==> src/rtl/pixel_pair_proc.sv <==
// pixel_pair_proc: streaming point operation on two RGB pixels per clock.
//   Sits downstream of the sensor model. It takes VSYNC/HSYNC strobes and an
//   even/odd pixel pair per cycle. It applies an operation latched at frame
//   start (bypass, saturating brightness, invert, grayscale threshold). It
//   emits the pair two cycles later with line-end, frame-done and frame-error
//   flags.
// Ports:
//   HCLK, HRESETn            clock (rising), async active-low reset
//   VSYNC, HSYNC             frame-start strobe, pixel-pair valid
//   DATA_{R,G,B}{0,1}        even (0) / odd (1) column pixel in
//   cfg_mode/value/sub       operation select, offset/threshold, subtract flag
//   OUT_{R,G,B}{0,1}         processed pixels (hold when o_valid=0)
//   o_valid, o_line_end      output pair valid, last pair of a line
//   o_frame_done             pulse one cycle after the last pair of a frame
//   o_frame_err              sticky: frame restarted before completion
//   o_busy                   frame in progress (ACTIVE or FLUSH)

// One pixel lane: stage 1 precomputes gray and the brightness sums, stage 2
// selects the result for the mode carried alongside the pair.
module pixel_pair_proc_lane (
  input  logic            HCLK,
  input  logic            HRESETn,
  input  logic            i_ld1,       // pair accepted this cycle
  input  logic            i_ld2,       // stage 1 holds a valid pair
  input  logic [2:0][7:0] i_pix,       // [2]=R [1]=G [0]=B
  input  logic [7:0]      i_value,     // frame config at acceptance
  input  logic            i_sub,
  input  logic [1:0]      i_s1_mode,   // config travelling with stage 1
  input  logic [7:0]      i_s1_value,
  input  logic            i_s1_sub,
  output logic [2:0][7:0] o_pix
);
  logic [2:0][7:0] r_pix;
  logic [2:0][8:0] r_bri;
  logic [7:0]      r_gray;
  logic [2:0][8:0] w_bri;
  logic [9:0]      w_sum;
  logic [7:0]      w_gray;
  logic [2:0][7:0] w_res;

  // Bit 8 of the 9-bit result flags overflow (add) or borrow (subtract).
  always_comb begin
    for (int c = 0; c < 3; c++)
      w_bri[c] = i_sub ? ({1'b0, i_pix[c]} - {1'b0, i_value})
                       : ({1'b0, i_pix[c]} + {1'b0, i_value});
  end

  assign w_sum  = {2'b00, i_pix[2]} + {1'b0, i_pix[1], 1'b0} + {2'b00, i_pix[0]};
  assign w_gray = 8'(w_sum >> 2);

  always_ff @(posedge HCLK or negedge HRESETn) begin
    if (!HRESETn) begin
      r_pix  <= '0;
      r_bri  <= '0;
      r_gray <= '0;
    end else if (i_ld1) begin
      r_pix  <= i_pix;
      r_bri  <= w_bri;
      r_gray <= w_gray;
    end
  end

  always_comb begin
    w_res = r_pix;
    case (i_s1_mode)
      2'd1: begin
        for (int c = 0; c < 3; c++)
          w_res[c] = r_bri[c][8] ? (i_s1_sub ? 8'h00 : 8'hFF) : r_bri[c][7:0];
      end
      2'd2:    w_res = ~r_pix;
      2'd3:    w_res = (r_gray > i_s1_value) ? '1 : '0;  // equal maps to 0
      default: ;
    endcase
  end

  always_ff @(posedge HCLK or negedge HRESETn) begin
    if (!HRESETn)   o_pix <= '0;
    else if (i_ld2) o_pix <= w_res;
  end
endmodule

module pixel_pair_proc #(
  parameter int WIDTH  = 768,
  parameter int HEIGHT = 512
) (
  input  logic       HCLK,
  input  logic       HRESETn,
  input  logic       VSYNC,
  input  logic       HSYNC,
  input  logic [7:0] DATA_R0,
  input  logic [7:0] DATA_G0,
  input  logic [7:0] DATA_B0,
  input  logic [7:0] DATA_R1,
  input  logic [7:0] DATA_G1,
  input  logic [7:0] DATA_B1,
  input  logic [1:0] cfg_mode,
  input  logic [7:0] cfg_value,
  input  logic       cfg_sub,
  output logic [7:0] OUT_R0,
  output logic [7:0] OUT_G0,
  output logic [7:0] OUT_B0,
  output logic [7:0] OUT_R1,
  output logic [7:0] OUT_G1,
  output logic [7:0] OUT_B1,
  output logic       o_valid,
  output logic       o_line_end,
  output logic       o_frame_done,
  output logic       o_frame_err,
  output logic       o_busy
);
  localparam int NUM_PIX = 2;
  localparam int STAGES  = 2;
  localparam int COL_W   = $clog2(WIDTH / 2);
  localparam int ROW_W   = $clog2(HEIGHT);
  localparam logic [COL_W-1:0] COL_LAST = COL_W'(WIDTH / 2 - 1);
  localparam logic [ROW_W-1:0] ROW_LAST = ROW_W'(HEIGHT - 1);

  typedef enum logic [1:0] {S_IDLE, S_ACTIVE, S_FLUSH, S_DONE} state_t;

  state_t                           r_state, w_next;
  logic [COL_W-1:0]                 r_col;
  logic [ROW_W-1:0]                 r_row;
  logic                             r_flush_cnt;
  logic [1:0]                       r_cfg_mode;
  logic [7:0]                       r_cfg_value;
  logic                             r_cfg_sub;
  logic [1:0]                       r_s1_mode;
  logic [7:0]                       r_s1_value;
  logic                             r_s1_sub;
  logic [STAGES:1]                  r_vld_pipe;
  logic [STAGES:1]                  r_le_pipe;
  logic                             w_accept;
  logic                             w_col_last;
  logic                             w_last;
  logic [NUM_PIX-1:0][2:0][7:0]     w_pix_in;
  logic [NUM_PIX-1:0][2:0][7:0]     w_pix_out;

  // A VSYNC cycle never carries a pair, even in ACTIVE.
  assign w_accept   = (r_state == S_ACTIVE) && HSYNC && !VSYNC;
  assign w_col_last = (r_col == COL_LAST);
  assign w_last     = w_accept && w_col_last && (r_row == ROW_LAST);

  // FSM: state register
  always_ff @(posedge HCLK or negedge HRESETn) begin
    if (!HRESETn) r_state <= S_IDLE;
    else          r_state <= w_next;
  end

  // FSM: next state (VSYNC restarts from any state)
  always_comb begin
    w_next = r_state;
    if (VSYNC) w_next = S_ACTIVE;
    else begin
      case (r_state)
        S_ACTIVE: if (w_last) w_next = S_FLUSH;
        S_FLUSH:  if (r_flush_cnt) w_next = S_DONE;
        S_DONE:   w_next = S_IDLE;
        default:  w_next = S_IDLE;
      endcase
    end
  end

  // FSM: outputs
  always_comb begin
    o_busy       = (r_state == S_ACTIVE) || (r_state == S_FLUSH);
    o_frame_done = (r_state == S_DONE);
  end

  // Counters, frame config and the sticky error flag
  always_ff @(posedge HCLK or negedge HRESETn) begin
    if (!HRESETn) begin
      r_col       <= '0;
      r_row       <= '0;
      r_flush_cnt <= 1'b0;
      r_cfg_mode  <= '0;
      r_cfg_value <= '0;
      r_cfg_sub   <= 1'b0;
      o_frame_err <= 1'b0;
    end else begin
      r_flush_cnt <= (r_state == S_FLUSH) ? ~r_flush_cnt : 1'b0;
      if (VSYNC) begin
        r_col       <= '0;
        r_row       <= '0;
        r_cfg_mode  <= cfg_mode;
        r_cfg_value <= cfg_value;
        r_cfg_sub   <= cfg_sub;
        o_frame_err <= (r_state == S_ACTIVE) || (r_state == S_FLUSH);
      end else if (w_accept) begin
        if (w_col_last) begin
          r_col <= '0;
          r_row <= (r_row == ROW_LAST) ? '0 : r_row + ROW_W'(1);
        end else begin
          r_col <= r_col + COL_W'(1);
        end
      end
    end
  end

  // Valid/line-end shift registers; stage-1 config rides with its pair so
  // in-flight pairs keep their frame's operation across a restart.
  always_ff @(posedge HCLK or negedge HRESETn) begin
    if (!HRESETn) begin
      r_vld_pipe <= '0;
      r_le_pipe  <= '0;
      r_s1_mode  <= '0;
      r_s1_value <= '0;
      r_s1_sub   <= 1'b0;
    end else begin
      r_vld_pipe <= {r_vld_pipe[STAGES-1:1], w_accept};
      r_le_pipe  <= {r_le_pipe[STAGES-1:1], w_accept && w_col_last};
      if (w_accept) begin
        r_s1_mode  <= r_cfg_mode;
        r_s1_value <= r_cfg_value;
        r_s1_sub   <= r_cfg_sub;
      end
    end
  end

  assign w_pix_in[0] = {DATA_R0, DATA_G0, DATA_B0};
  assign w_pix_in[1] = {DATA_R1, DATA_G1, DATA_B1};

  for (genvar p = 0; p < NUM_PIX; p++) begin : g_lane
    pixel_pair_proc_lane u_lane (
      .HCLK       (HCLK),
      .HRESETn    (HRESETn),
      .i_ld1      (w_accept),
      .i_ld2      (r_vld_pipe[1]),
      .i_pix      (w_pix_in[p]),
      .i_value    (r_cfg_value),
      .i_sub      (r_cfg_sub),
      .i_s1_mode  (r_s1_mode),
      .i_s1_value (r_s1_value),
      .i_s1_sub   (r_s1_sub),
      .o_pix      (w_pix_out[p])
    );
  end

  assign {OUT_R0, OUT_G0, OUT_B0} = w_pix_out[0];
  assign {OUT_R1, OUT_G1, OUT_B1} = w_pix_out[1];
  assign o_valid    = r_vld_pipe[STAGES];
  assign o_line_end = r_le_pipe[STAGES];
endmodule

==> config.mk <==
export PLATFORM = ihp-sg13g2
export DESIGN_NAME = pixel_pair_proc
export DESIGN_NICKNAME = d
export VERILOG_FILES = /design/src/rtl/pixel_pair_proc.sv
export SDC_FILE = /design/constraint.sdc
export NUM_CORES = 1
export LEC_CHECK = 0
export BUFFER_PORTS_ARGS = -buffer_cell sg13g2_buf_4
export CAP_MARGIN = 30
export CELL_PAD_IN_SITES_DETAIL_PLACEMENT = 1
export CELL_PAD_IN_SITES_GLOBAL_PLACEMENT = 1
export CORE_UTILIZATION = 30
export CTS_CLUSTER_DIAMETER = 120
export CTS_CLUSTER_SIZE = 8
export DETAILED_ROUTE_END_ITERATION = 8
export GPL_TIMING_DRIVEN = 0
export PLACE_DENSITY = 0.51
export RECOVER_POWER = 50
export SLEW_MARGIN = 15
export SYNTH_ARGS = -nofsm -noshare
export SYNTH_HDL_FRONTEND = slang
export SYNTH_SLANG_ARGS = --single-unit
==> constraint.sdc <==
create_clock -name HCLK -period 2.62 [get_ports HCLK]
set_input_delay 0.131 -clock HCLK [delete_from_list [all_inputs] [get_ports HCLK]]
set_output_delay 0.131 -clock HCLK [all_outputs]
set_load 0.01 [all_outputs]
==> results_dict.tcl, run 1 <==
set metrics [dict create \
    synth.yosys.seq_area_share_pct 43.4 \
    critical_path.max_fanout 8 \
    number_of_inserted_diodes 0 \
    max_slew_headroom_at_the_worst_pin_pct 78.1 \
    drt.antenna.violating_nets 0 \
    grt_remaining_overflow 0 \
    post-dp-hpwl_um 58100 \
    hp-class "primary input to register" \
    slack_of_the_critical_path_ns 0.159 \
    min_delay_worst_endpoint "r_cfg_value[1]$_DFFE_PN0P_" \
    finalSetupTns_ns 0 \
    critical_path.most_common_cell "o21ai_1" \
    grt_max_degree 9 \
    die_width_um 319 \
    worst_pin_slew_ns 0.550 \
    clock_buffer_count_from_cts 33 \
    detailroute.wirelength.metal4_um 904 \
    fin_crit_ns 2.46 \
    dr.first_iter.drc_count 506 \
    yosys.cell_types.count 35 \
    setup.reg_to_reg.worst_slack_ns 0.16 \
    comb_power_share_pct 25.4 \
    layout.cells.most_common_list "buf_1 (261), dfrbpq_1 (214), o21ai_1 (203)" \
    cp_cell_sequence "buf_8 -> inv_2 -> a21oi_2 -> xnor2_1 -> buf_2 -> buf_1 -> a21oi_1 -> o21ai_1 -> a22oi_1 -> a221oi_1 -> a21oi_1 -> o21ai_1 -> o21ai_1 -> a221oi_1" \
    synthesis.nets 1600 \
    num_io_pins 116 \
    max-cap-violations 0 \
    preCtsSetupSlack_ns -0.243 \
    grt_antenna_before_repair 0 \
    criticalPathCategory "register to register" \
    clk-insertion-delay-late_ns 0.27 \
    mean_instance_size_in_the_synthesized_netlist_um2 15.7 \
    placement.cell_area_um2 26100 \
    netlist_area_before_placement_um2 24100 \
    netSwitchingFraction_pct 26.0 \
    first_pass_grt_wire_length_um 102000 \
    max-clock-path-buffers 3 \
    finalNetCount 1844 \
    place.port_buffers 72 \
    clock.fmax_ghz 0.406 \
    worstPathArrival_ns 2.59 \
    worstReg2RegStart "r_cfg_value[0]$_DFFE_PN0P_" \
    cp-start-kind "register" \
    worstPathRequired_ns 2.75 \
    routedLengthmetal2_um 35500 \
    power_density_nw_per_um2 424 \
    routedWlPerCell_um 40.0 \
    std_cell_rows 74 \
    synth.area.top_cells "dfrbpq_1 (43%), xnor2_1 (11%), o21ai_1 (7.6%)" \
    synth_ff_type "dfrbpq_1" \
    run_status "finished, final reports clean" \
    place_congestion 0.471 \
    routed-wl-metal3_um 34900 \
    min_delay_path_depth 3 \
    post_route_skew_ns 0.0109 \
    min-delay-start "cfg_value[1]" \
    cts-htree-levels 2 \
    drtPass1Iterations 4 \
    layout_worst_path_cycle_share_pct 93.9 \
    report.final.slew_viol_count 0 \
    via_count 11500 \
    cts_sinks 214 \
    fin_util_pct 34.9 \
    first_global_vias 12600 \
    via_per_inst 6.47 \
    vdd_ir_drop_max_v 0.00590 \
    grtUsageTotal_pct 9.15 \
    power.share.clock_pct 25.2 \
    synth_top_cell_area_share_pct 43.4 \
    areaGrowthSynthToFinish_pct 14.5 \
    finalSetupViolations 0 \
    initial_utilization_pct 30.5 \
    layout_commonest_cell "buf_1" \
    drcViolationCount 0 \
    r2r-end "g_lane[0].u_lane.r_bri[8]$_DFFE_PN0P_" \
    postRouteWirelength_um 71400 \
    clk_pin_slew_worst_paths_ns 0.03 \
    syn-instance-count 1537 \
    synth_seq_cells 214 \
    dieArea_um2 102000 \
    power_report.internal_total_mw 8.66 \
    synth-warning-count 1 \
    final_hold_viol_count 0 \
    final_design_area_no_fill_um2 27600 \
    synth_top_area_cell "dfrbpq_1" \
    power.net_switching_mw 3.04 \
    endpoint_kind "register" \
    power.static_leakage_nw 3230 \
    share_of_final_layout_standard_cells_stronger_than_drive_strength_1_pct 5.66 \
    die_h_um 319 \
    tap_cells 0 \
    coreArea_um2 79200 \
    seqPwrFrac_pct 49.4 \
    critical_path.slowest_cell "a221oi_1" \
    cell_count_of_the_worst_reg_to_reg_path 14 \
    cts_root_buffer "buf_16" \
    fanout_violations 0 \
    crit_path_max_incr_delay_ns 0.28 \
    power_total_mw 11.7 \
    cts_tree "built" \
]
[state kept, by name, indices dropped and copies added, names as in the netlist, 8 cells and up]
name                  cells
r_row                     9
r_cfg_value               8
g_lane.u_lane.r_gray     16
g_lane.u_lane.r_bri      54
g_lane.u_lane.o_pix      48
r_col                     9
g_lane.u_lane.r_pix      48
r_s1_value                8
[power groups by stage]
stage / combinational [mW] / clock, mW / sequential [mW]
floorplan: 1.76 / 0 / 5.82
global placement: 2.93 / 0 / 5.87
detailed placement: 3.09 / 0 / 5.85
CTS: 3.11 / 2.97 / 5.82
global route: 3.32 / 3.11 / 5.86
finish: 2.97 / 2.95 / 5.78
[through the flow]
step	std cells	hold slack, ns
3_3_place_gp	1609	0.190
5_1_grt	1784	0.00337
6_report	1784	0.0400
4_1_cts	1774	0.00124
3_5_place_dp	1733	0.186
2_1_floorplan	1537	0.184
[cells in the mapped netlist (all sizes together) (3+ instances only)]
cell and n:
dfrbpq 214, o21ai 203, xnor2 175, nor2 145, buf 139, nand2 134
a21oi 117, mux2 98, inv 47, nand3 33, xor2 31, a221oi 27
and2 21, nor2b 21, nor3 21, or2 20, nand2b 19, a21o 16
a22oi 13, nor4 11, or3 10, nand4 8, and3 5, or4 4
nand3b 3
[kinds of logic after synthesis]
| group | Yosys count | synth area share, % |
|---|---|---|
| simple gates | 457 | 15.8 |
| compound gates | 376 | 15.2 |
| flops | 214 | 43.4 |
| xor+xnor | 206 | 12.4 |
| buf+inv | 186 | 5.86 |
| mux | 98 | 7.37 |
[final cells by class]
cell class              count  area (um2)
plain buffers             139        1150
clock buffers              35        1540
clock inverters             3        18.1
fillers                  5616       51600
inverters                  47         259
multi-input cells        1137       12200
flip-flops and latches    214       10500
repair buffers            209        1940
[layer usage]
layer / share of wire, % / GRT usage (%) / vias up
Metal1: - / - / 5860
Metal2: 50 / 20.6 / 5565
Metal3: 49 / 16.3 / 122
Metal4: 1.3 / 0.00419 / 2
Metal5: 0.028 / 0 / -
[worst max-delay path by stage]
stage                               startpoint                                      to  slack (ns)  cells after the start
floorplan               r_state[1]$_DFFE_PN0P_                  r_state[0]$_DFFE_PN0P_        0.74                     14
global placement    r_cfg_value[1]$_DFFE_PN0P_   g_lane[1].u_lane.r_bri[8]$_DFFE_PN0P_       -0.03                     10
detailed placement  r_cfg_value[0]$_DFFE_PN0P_  g_lane[1].u_lane.r_bri[16]$_DFFE_PN0P_       -0.24                     14
CTS                 r_cfg_value[0]$_DFFE_PN0P_  g_lane[1].u_lane.r_bri[16]$_DFFE_PN0P_       -0.08                     14
global route        r_cfg_value[0]$_DFFE_PN0P_   g_lane[1].u_lane.r_bri[7]$_DFFE_PN0P_      -0.002                     15
finish              r_cfg_value[0]$_DFFE_PN0P_   g_lane[0].u_lane.r_bri[8]$_DFFE_PN0P_        0.16                     14
[worst max-delay path: cells and delay by family (launching register included)]
family	cells	cell delay (ns)
buffers and inverters	4	0.52
DFF	1	0.18
xor gates and xnor gates	1	0.11
AOI/OAI and AO/OA	9	1.51
[repair_timing]
action | 4_1_cts | 5_1_grt
hold endpoints to repair | 1 | 1
endpoints found under the setup margin | 13 | 14
pin swaps | 1 | 6
gates resized for setup | 4 | 12
hold buffers | 1 | 1
setup buffers | 2 | 9
No activity file was read; power rests on OpenSTA's default activity.
==> run 2, diff against run 1 <==
--- a/config.mk
+++ b/config.mk
@@ -19,4 +19,5 @@
 export SLEW_MARGIN = 15
 export SYNTH_ARGS = -nofsm -noshare
 export SYNTH_HDL_FRONTEND = slang
+export SYNTH_HIERARCHICAL = 1
 export SYNTH_SLANG_ARGS = --single-unit
==> results_dict.tcl, run 2 <==
set metrics [dict create \
    run_status "finished, final reports clean" \
    clock.fmax_ghz 0.412 \
    fanout_violations 0 \
    clock_buffer_count_from_cts 33 \
    place_congestion 0.476 \
    min_delay_path_depth 2 \
    fin_crit_ns 2.43 \
    clk-insertion-delay-late_ns 0.26 \
    worstPathRequired_ns 2.76 \
    initial_utilization_pct 30.6 \
    cell_count_of_the_worst_reg_to_reg_path 14 \
    r2r-end "g_lane[1].u_lane/r_bri[16]$_DFFE_PN0P_" \
    place.port_buffers 83 \
    cts_sinks 214 \
    share_of_final_layout_standard_cells_stronger_than_drive_strength_1_pct 6.86 \
    clk_pin_slew_worst_paths_ns 0.02 \
    post-dp-hpwl_um 56700 \
    layout_commonest_cell "buf_1" \
    mean_instance_size_in_the_synthesized_netlist_um2 15.2 \
    largestRegisters "g_lane.u_lane/r_bri x54, g_lane.u_lane/o_pix x48, g_lane.u_lane/r_pix x48" \
    final_design_area_no_fill_um2 29200 \
    critical_path.most_common_cell "buf_1" \
    num_io_pins 116 \
    power_density_nw_per_um2 389 \
    crit_path_max_incr_delay_ns 0.27 \
    routedLengthmetal2_um 33600 \
    std_cell_rows 76 \
    grtUsageTotal_pct 8.50 \
    worst_pin_slew_ns 0.487 \
    post_route_skew_ns 0.00798 \
    grt_remaining_overflow 0 \
    syn-instance-count 1681 \
    power_total_mw 11.4 \
    synth_top_cell_area_share_pct 40.9 \
    layout_worst_path_cycle_share_pct 92.6 \
    largest_register_ff_count 54 \
    cp_cell_sequence "buf_1 -> buf_1 -> buf_1 -> a21oi_1 -> xnor2_1 -> buf_1 -> buf_1 -> a22oi_1 -> a21oi_1 -> a21oi_1 -> nand2_1 -> a21o_1 -> xnor2_1 -> a21oi_1" \
    drt.antenna.violating_nets 0 \
    tap_cells 0 \
    synth_top_area_cell "dfrbpq_1" \
    first_global_vias 13700 \
    highest-signal-layer "Metal4" \
    min-delay-start "cfg_value[1]" \
    report.final.slew_viol_count 0 \
    routedWlPerCell_um 36.0 \
    via_count 12500 \
    min_delay_worst_endpoint "r_cfg_value[1]$_DFFE_PN0P_" \
    synth.area.top_cells "dfrbpq_1 (41%), xnor2_1 (7.3%), o21ai_1 (6.2%)" \
    cts_hold_repair.buffers 0 \
    grt_max_degree 9 \
    finalNetCount 2001 \
    criticalPathCategory "register to register" \
    netlist_area_before_placement_um2 25600 \
    hp-class "primary input to register" \
    areaGrowthSynthToFinish_pct 14.1 \
    synth_ff_type "dfrbpq_1" \
    dr.first_iter.drc_count 642 \
    max_slew_headroom_at_the_worst_pin_pct 80.6 \
    dieArea_um2 107000 \
    synth_seq_cells 214 \
    coreArea_um2 83800 \
    cts_root_buffer "buf_16" \
    endpoint_kind "register" \
    routed-wl-metal3_um 35500 \
    cp-start-kind "register" \
    largest_register "g_lane.u_lane/r_bri" \
    die_width_um 327 \
    placement.cell_area_um2 27800 \
    detailroute.wirelength.metal4_um 704 \
    setup.reg_to_reg.worst_slack_ns 0.19 \
    synth_compound_area_share_pct 18.8 \
    layout.cells.most_common_list "buf_1 (266), dfrbpq_1 (214), o21ai_1 (176)" \
    yosys.area_share.xor_xnor_pct 11.4 \
    die_h_um 327 \
    drcViolationCount 0 \
    via_per_inst 6.46 \
    synth_commonest_cells "dfrbpq_1 (214), o21ai_1 (176), a21oi_1 (173)" \
    cts_tree "built" \
    yosys.cell_types.count 36 \
    max-clock-path-buffers 3 \
    number_of_inserted_diodes 0 \
    finalSetupViolations 0 \
    yosys.cell_count.top_type "dfrbpq_1" \
    synth_comb_area_leader "compound AO/OA/AOI/OAI gates" \
    power.static_leakage_nw 3410 \
    critical_path.max_fanout 8 \
    fin_util_pct 34.9 \
    critPathTopFamily "compound AO/OA/AOI/OAI gates" \
    grt_antenna_before_repair 0 \
    vdd_ir_drop_max_v 0.00521 \
    critical_path.slowest_cell "a21oi_1" \
    synthSimpleGateAreaFrac_pct 14.7 \
    drtPass1Iterations 5 \
    final_hold_viol_count 0 \
    worstReg2RegStart "r_cfg_sub$_DFFE_PN0P_" \
    synth.yosys.seq_area_share_pct 40.9 \
    worstPathArrival_ns 2.57 \
    rsz_0062_raised_after_global_routing "false" \
    max-cap-violations 0 \
    finalSetupTns_ns 0 \
    cts-htree-levels 2 \
    synthMuxAreaShare_pct 5.26 \
    synthesis.nets 1744 \
    synth-warning-count 5 \
    worstPathBufferInverterCount 5 \
    first_pass_grt_wire_length_um 104000 \
    postRouteWirelength_um 69800 \
]
## run 2: changes by cell type in the layout (fill, tap and decap cells not counted), moves of 16 or more
| cell | delta |
|---|---|
| buf_2 | -17 |
| xor2_1 | +41 |
| nand2_1 | -44 |
| mux2_1 | -26 |
| a22oi_1 | +55 |
| inv_1 | +69 |
| xnor2_1 | -46 |
| a21oi_1 | +56 |
| buf_8 | +20 |
| a21o_1 | +21 |
| o21ai_1 | -27 |
| or2_1 | -16 |
| nor2_1 | +28 |
## run 2: through the flow
| step | setup slack, ns | cells | hold WS, ns |
|---|---|---|---|
| floorplan | 0.838 | 1681 | 0.184 |
| global placement | 0.330 | 1764 | 0.189 |
| detailed placement | -0.236 | 1902 | 0.192 |
| CTS | 0.0246 | 1938 | 0.0218 |
| global route | 0.0144 | 1939 | 0.0240 |
| finish | 0.194 | 1939 | 0.0647 |
## run 2: logic make-up (layout without fill, tap and decap cells)
| kind of cell | Yosys count | in the layout |
|---|---|---|
| AO/OA/AOI/OAI | 484 | 484 |
| XOR/XNOR | 201 | 201 |
| buffers and inverters | 265 | 523 |
| flip-flops | 214 | 214 |
| multiplexers | 74 | 74 |
| AND/OR/NAND/NOR | 443 | 443 |
## run 2: metal layers
metal / vias to the layer above / GRT usage (%)
Metal5: - / 0
Metal2: 6000 / 18.6
Metal1: 6392 / -
Metal3: 137 / 15.5
Metal4: 0 / 0.0436
## run 2: repair_timing
item	CTS	global route
setup buffers	0	1
setup endpoints to repair	16	20
resized for setup	3	5
pin swaps	0	1
## run 2: how the worst max path moves through the flow
stage / startpoint / to / slack (ns) / depth (start not counted)
floorplan: DATA_B0[0] / g_lane[0].u_lane/r_gray[6]$_DFFE_PN0P_ / 0.84 / 13
CTS: r_state[0]$_DFFE_PN0P_ / g_lane[1].u_lane/r_bri[1]$_DFFE_PN0P_ / 0.02 / 12
finish: r_cfg_sub$_DFFE_PN0P_ / g_lane[1].u_lane/r_bri[16]$_DFFE_PN0P_ / 0.19 / 14
detailed placement: r_state[0]$_DFFE_PN0P_ / g_lane[1].u_lane/r_bri[6]$_DFFE_PN0P_ / -0.24 / 12
global placement: r_cfg_sub$_DFFE_PN0P_ / g_lane[0].u_lane/r_bri[7]$_DFFE_PN0P_ / 0.33 / 12
global route: r_cfg_value[1]$_DFFE_PN0P_ / g_lane[0].u_lane/r_bri[16]$_DFFE_PN0P_ / 0.01 / 14
## run 2: layout make-up
type | count | area (um2)
fill | 6005 | 54600
multi-input combinational | 1202 | 12900
sequential | 214 | 10500
timing repair buffer | 222 | 2040
buffer | 146 | 1630
clock buffer | 34 | 1540
inverter | 119 | 660
clock inverter | 2 | 14.5
## run 2: worst reg2reg max path: cells and delay by family, from the launching register on
family | cells | stage delay, ns
XOR/XNOR | 2 | 0.20
flip-flops | 1 | 0.26
buffers and inverters | 5 | 0.83
AND/OR/NAND/NOR | 1 | 0.08
AO/OA/AOI/OAI | 6 | 0.95
## run 2: where the power goes
group / total (mW) / internal (mW) / switching (mW)
registers: 5.63 / 5.34 / 0.297
logic: 2.81 / 1.18 / 1.63
clock network: 2.92 / 1.89 / 1.03
==> run 3, diff against run 2 <==
--- a/config.mk
+++ b/config.mk
@@ -9,7 +9,9 @@
 export CAP_MARGIN = 30
 export CELL_PAD_IN_SITES_DETAIL_PLACEMENT = 1
 export CELL_PAD_IN_SITES_GLOBAL_PLACEMENT = 1
+export CORE_ASPECT_RATIO = 0.6
 export CORE_UTILIZATION = 30
+export CTS_BUF_LIST = sg13g2_buf_8
 export CTS_CLUSTER_DIAMETER = 120
 export CTS_CLUSTER_SIZE = 8
 export DETAILED_ROUTE_END_ITERATION = 8
==> results_dict.tcl, run 3 (synthesized netlist as in run 2, its figures left out) <==
set metrics [dict create \
    die_width_um 412 \
    max_slew_headroom_at_the_worst_pin_pct 73.5 \
    power_density_nw_per_um2 363 \
    cp-start-kind "register" \
    rsz_0062_raised_after_global_routing "false" \
    routedWlPerCell_um 39.0 \
    layout_commonest_cell "buf_1" \
    drtPass1Iterations 4 \
    areaGrowthSynthToFinish_pct 11.4 \
    place.port_buffers 83 \
    nFillCells 6045 \
    grt_max_degree 9 \
    clk-insertion-delay-late_ns 0.29 \
    critical_path.max_fanout 8 \
    run_status "finished, final reports clean" \
    die_h_um 261 \
    cts-htree-levels 2 \
    clk_pin_slew_worst_paths_ns 0.04 \
    finalNetCount 2005 \
    power.static_leakage_nw 3450 \
    worstPathArrival_ns 2.59 \
    post_route_skew_ns 0.0202 \
    criticalPathCategory "register to register" \
    finalSetupViolations 0 \
    grt_remaining_overflow 0 \
    layout_worst_path_cycle_share_pct 92.9 \
    drt.antenna.violating_nets 0 \
    postRouteWirelength_um 75700 \
    share_of_final_layout_standard_cells_stronger_than_drive_strength_1_pct 6.54 \
    cts_tree "built" \
    coreArea_um2 84000 \
    grt_antenna_before_repair 0 \
    layout.cells.most_common_list "buf_1 (264), dfrbpq_1 (214), o21ai_1 (176)" \
    clock.fmax_ghz 0.411 \
    first_global_vias 14000 \
    via_count 12500 \
    dr.first_iter.drc_count 557 \
    num_io_pins 116 \
    preCtsSetupSlack_ns -0.472 \
    initial_utilization_pct 30.5 \
    fanout_violations 0 \
    max-clock-path-buffers 3 \
    slack_of_the_critical_path_ns 0.185 \
    endpoint_kind "register" \
    via_per_inst 6.42 \
    grtUsageTotal_pct 9.06 \
    hp-class "primary input to register" \
    drcViolationCount 0 \
    place_congestion 0.462 \
    std_cell_rows 59 \
    largest_register "g_lane.u_lane/r_bri" \
    cts_sinks 214 \
    worst_pin_slew_ns 0.665 \
    fin_crit_ns 2.43 \
    cts_root_buffer "buf_8" \
    clock_buffer_count_from_cts 32 \
    max-cap-violations 0 \
    tap_cells 0 \
    vdd_ir_drop_max_v 0.00575 \
    worstPathRequired_ns 2.78 \
    post-dp-hpwl_um 62100 \
    report.final.slew_viol_count 0 \
    power_total_mw 10.4 \
    dieArea_um2 108000 \
    largest_register_ff_count 54 \
    number_of_inserted_diodes 0 \
    final_hold_viol_count 0 \
    largestRegisters "g_lane.u_lane/r_bri x54, g_lane.u_lane/o_pix x48, g_lane.u_lane/r_pix x48" \
    first_pass_grt_wire_length_um 110000 \
]
## run 3: changes by cell type in the layout (fill, tap and decap cells not counted), sizes merged
| cell | delta |
|---|---|
| buf | -1 |
| dlygate4sd3 | +3 |
| dlygate4sd2 | +2 |
## run 3: final cells by class
type                    count  area (um2)  share of cell area (%)
plain buffers             146        1640                    5.74
clock buffers              33         778                    2.73
clock inverters             2        10.9                  0.0382
inverters                 119         659                    2.31
multi-input cells        1202       12800                    45.0
flip-flops and latches    214       10500                    36.8
repair buffers            227        2120                    7.42
## run 3: what timing repair did
item / in CTS / in global routing
hold buffers: 0 / 3
setup buffers: 2 / 0
gates cloned: 0 / 0
resized for setup: 1 / 3
setup endpoints to repair: 53 / 18
pin swaps: 1 / 0
endpoints found under the hold margin: 0 / 3
## run 3: where the power goes
group	internal, mW	switching [mW]	total, mW
clock network	0.932	0.891	1.83
logic	1.19	1.73	2.92
registers	5.33	0.293	5.62
## run 3: layer usage
layer	track usage, %	up-vias	wire [um]
Metal4	0	0	565
Metal1	-	6388	-
Metal5	0	-	0
Metal2	16.7	5990	31100
Metal3	19.1	100	44000
## run 3: final timing paths
kind / cells after the start / end / start / slack [ns]
min in group asynchronous: 2 / g_lane[1].u_lane/r_bri[2]$_DFFE_PN0P_ / HRESETn / 0.40
worst max register to register: 14 / g_lane[0].u_lane/r_bri[25]$_DFFE_PN0P_ / r_cfg_value[1]$_DFFE_PN0P_ / 0.19
worst min-delay path: 2 / g_lane[0].u_lane/r_pix[17]$_DFFE_PN0P_ / DATA_R0[1] / 0.04
worst max-delay path: 14 / g_lane[0].u_lane/r_bri[25]$_DFFE_PN0P_ / r_cfg_value[1]$_DFFE_PN0P_ / 0.19
worst min register to register: 0 / r_le_pipe[2]$_DFF_PN0_ / r_le_pipe[1]$_DFF_PN0_ / 0.19
max in group asynchronous: 6 / g_lane[1].u_lane/r_bri[24]$_DFFE_PN0P_ / HRESETn / 1.10
## run 3: worst max-delay path, cell delays in order, from the launching register on
cell      delay (ns)
dfrbpq_1        0.21
buf_1           0.15
buf_1           0.23
nor2_1          0.10
nor2_1          0.13
xnor2_1         0.12
buf_1           0.10
buf_1           0.18
a22oi_1         0.12
a21oi_1         0.31
a21oi_2         0.21
nand2_1         0.07
a21o_1          0.17
xnor2_1         0.12
a21oi_1         0.07
## run 3: metrics by stage
stage | hold WS, ns | instance area (um2) | cells | util [%] | TNS (ns)
after floorplan | 0.184 | 25600 | 1681 | - | 0
after global placement | 0.189 | 26800 | 1764 | 31.9 | 0
after detailed placement | 0.192 | 27800 | 1903 | 33.1 | -9.13
after CTS | 0.00503 | 28600 | 1940 | 34.1 | 0
after global routing | 0.00540 | 28500 | 1943 | 33.9 | 0
final | 0.0427 | 28500 | 1943 | 33.9 | 0
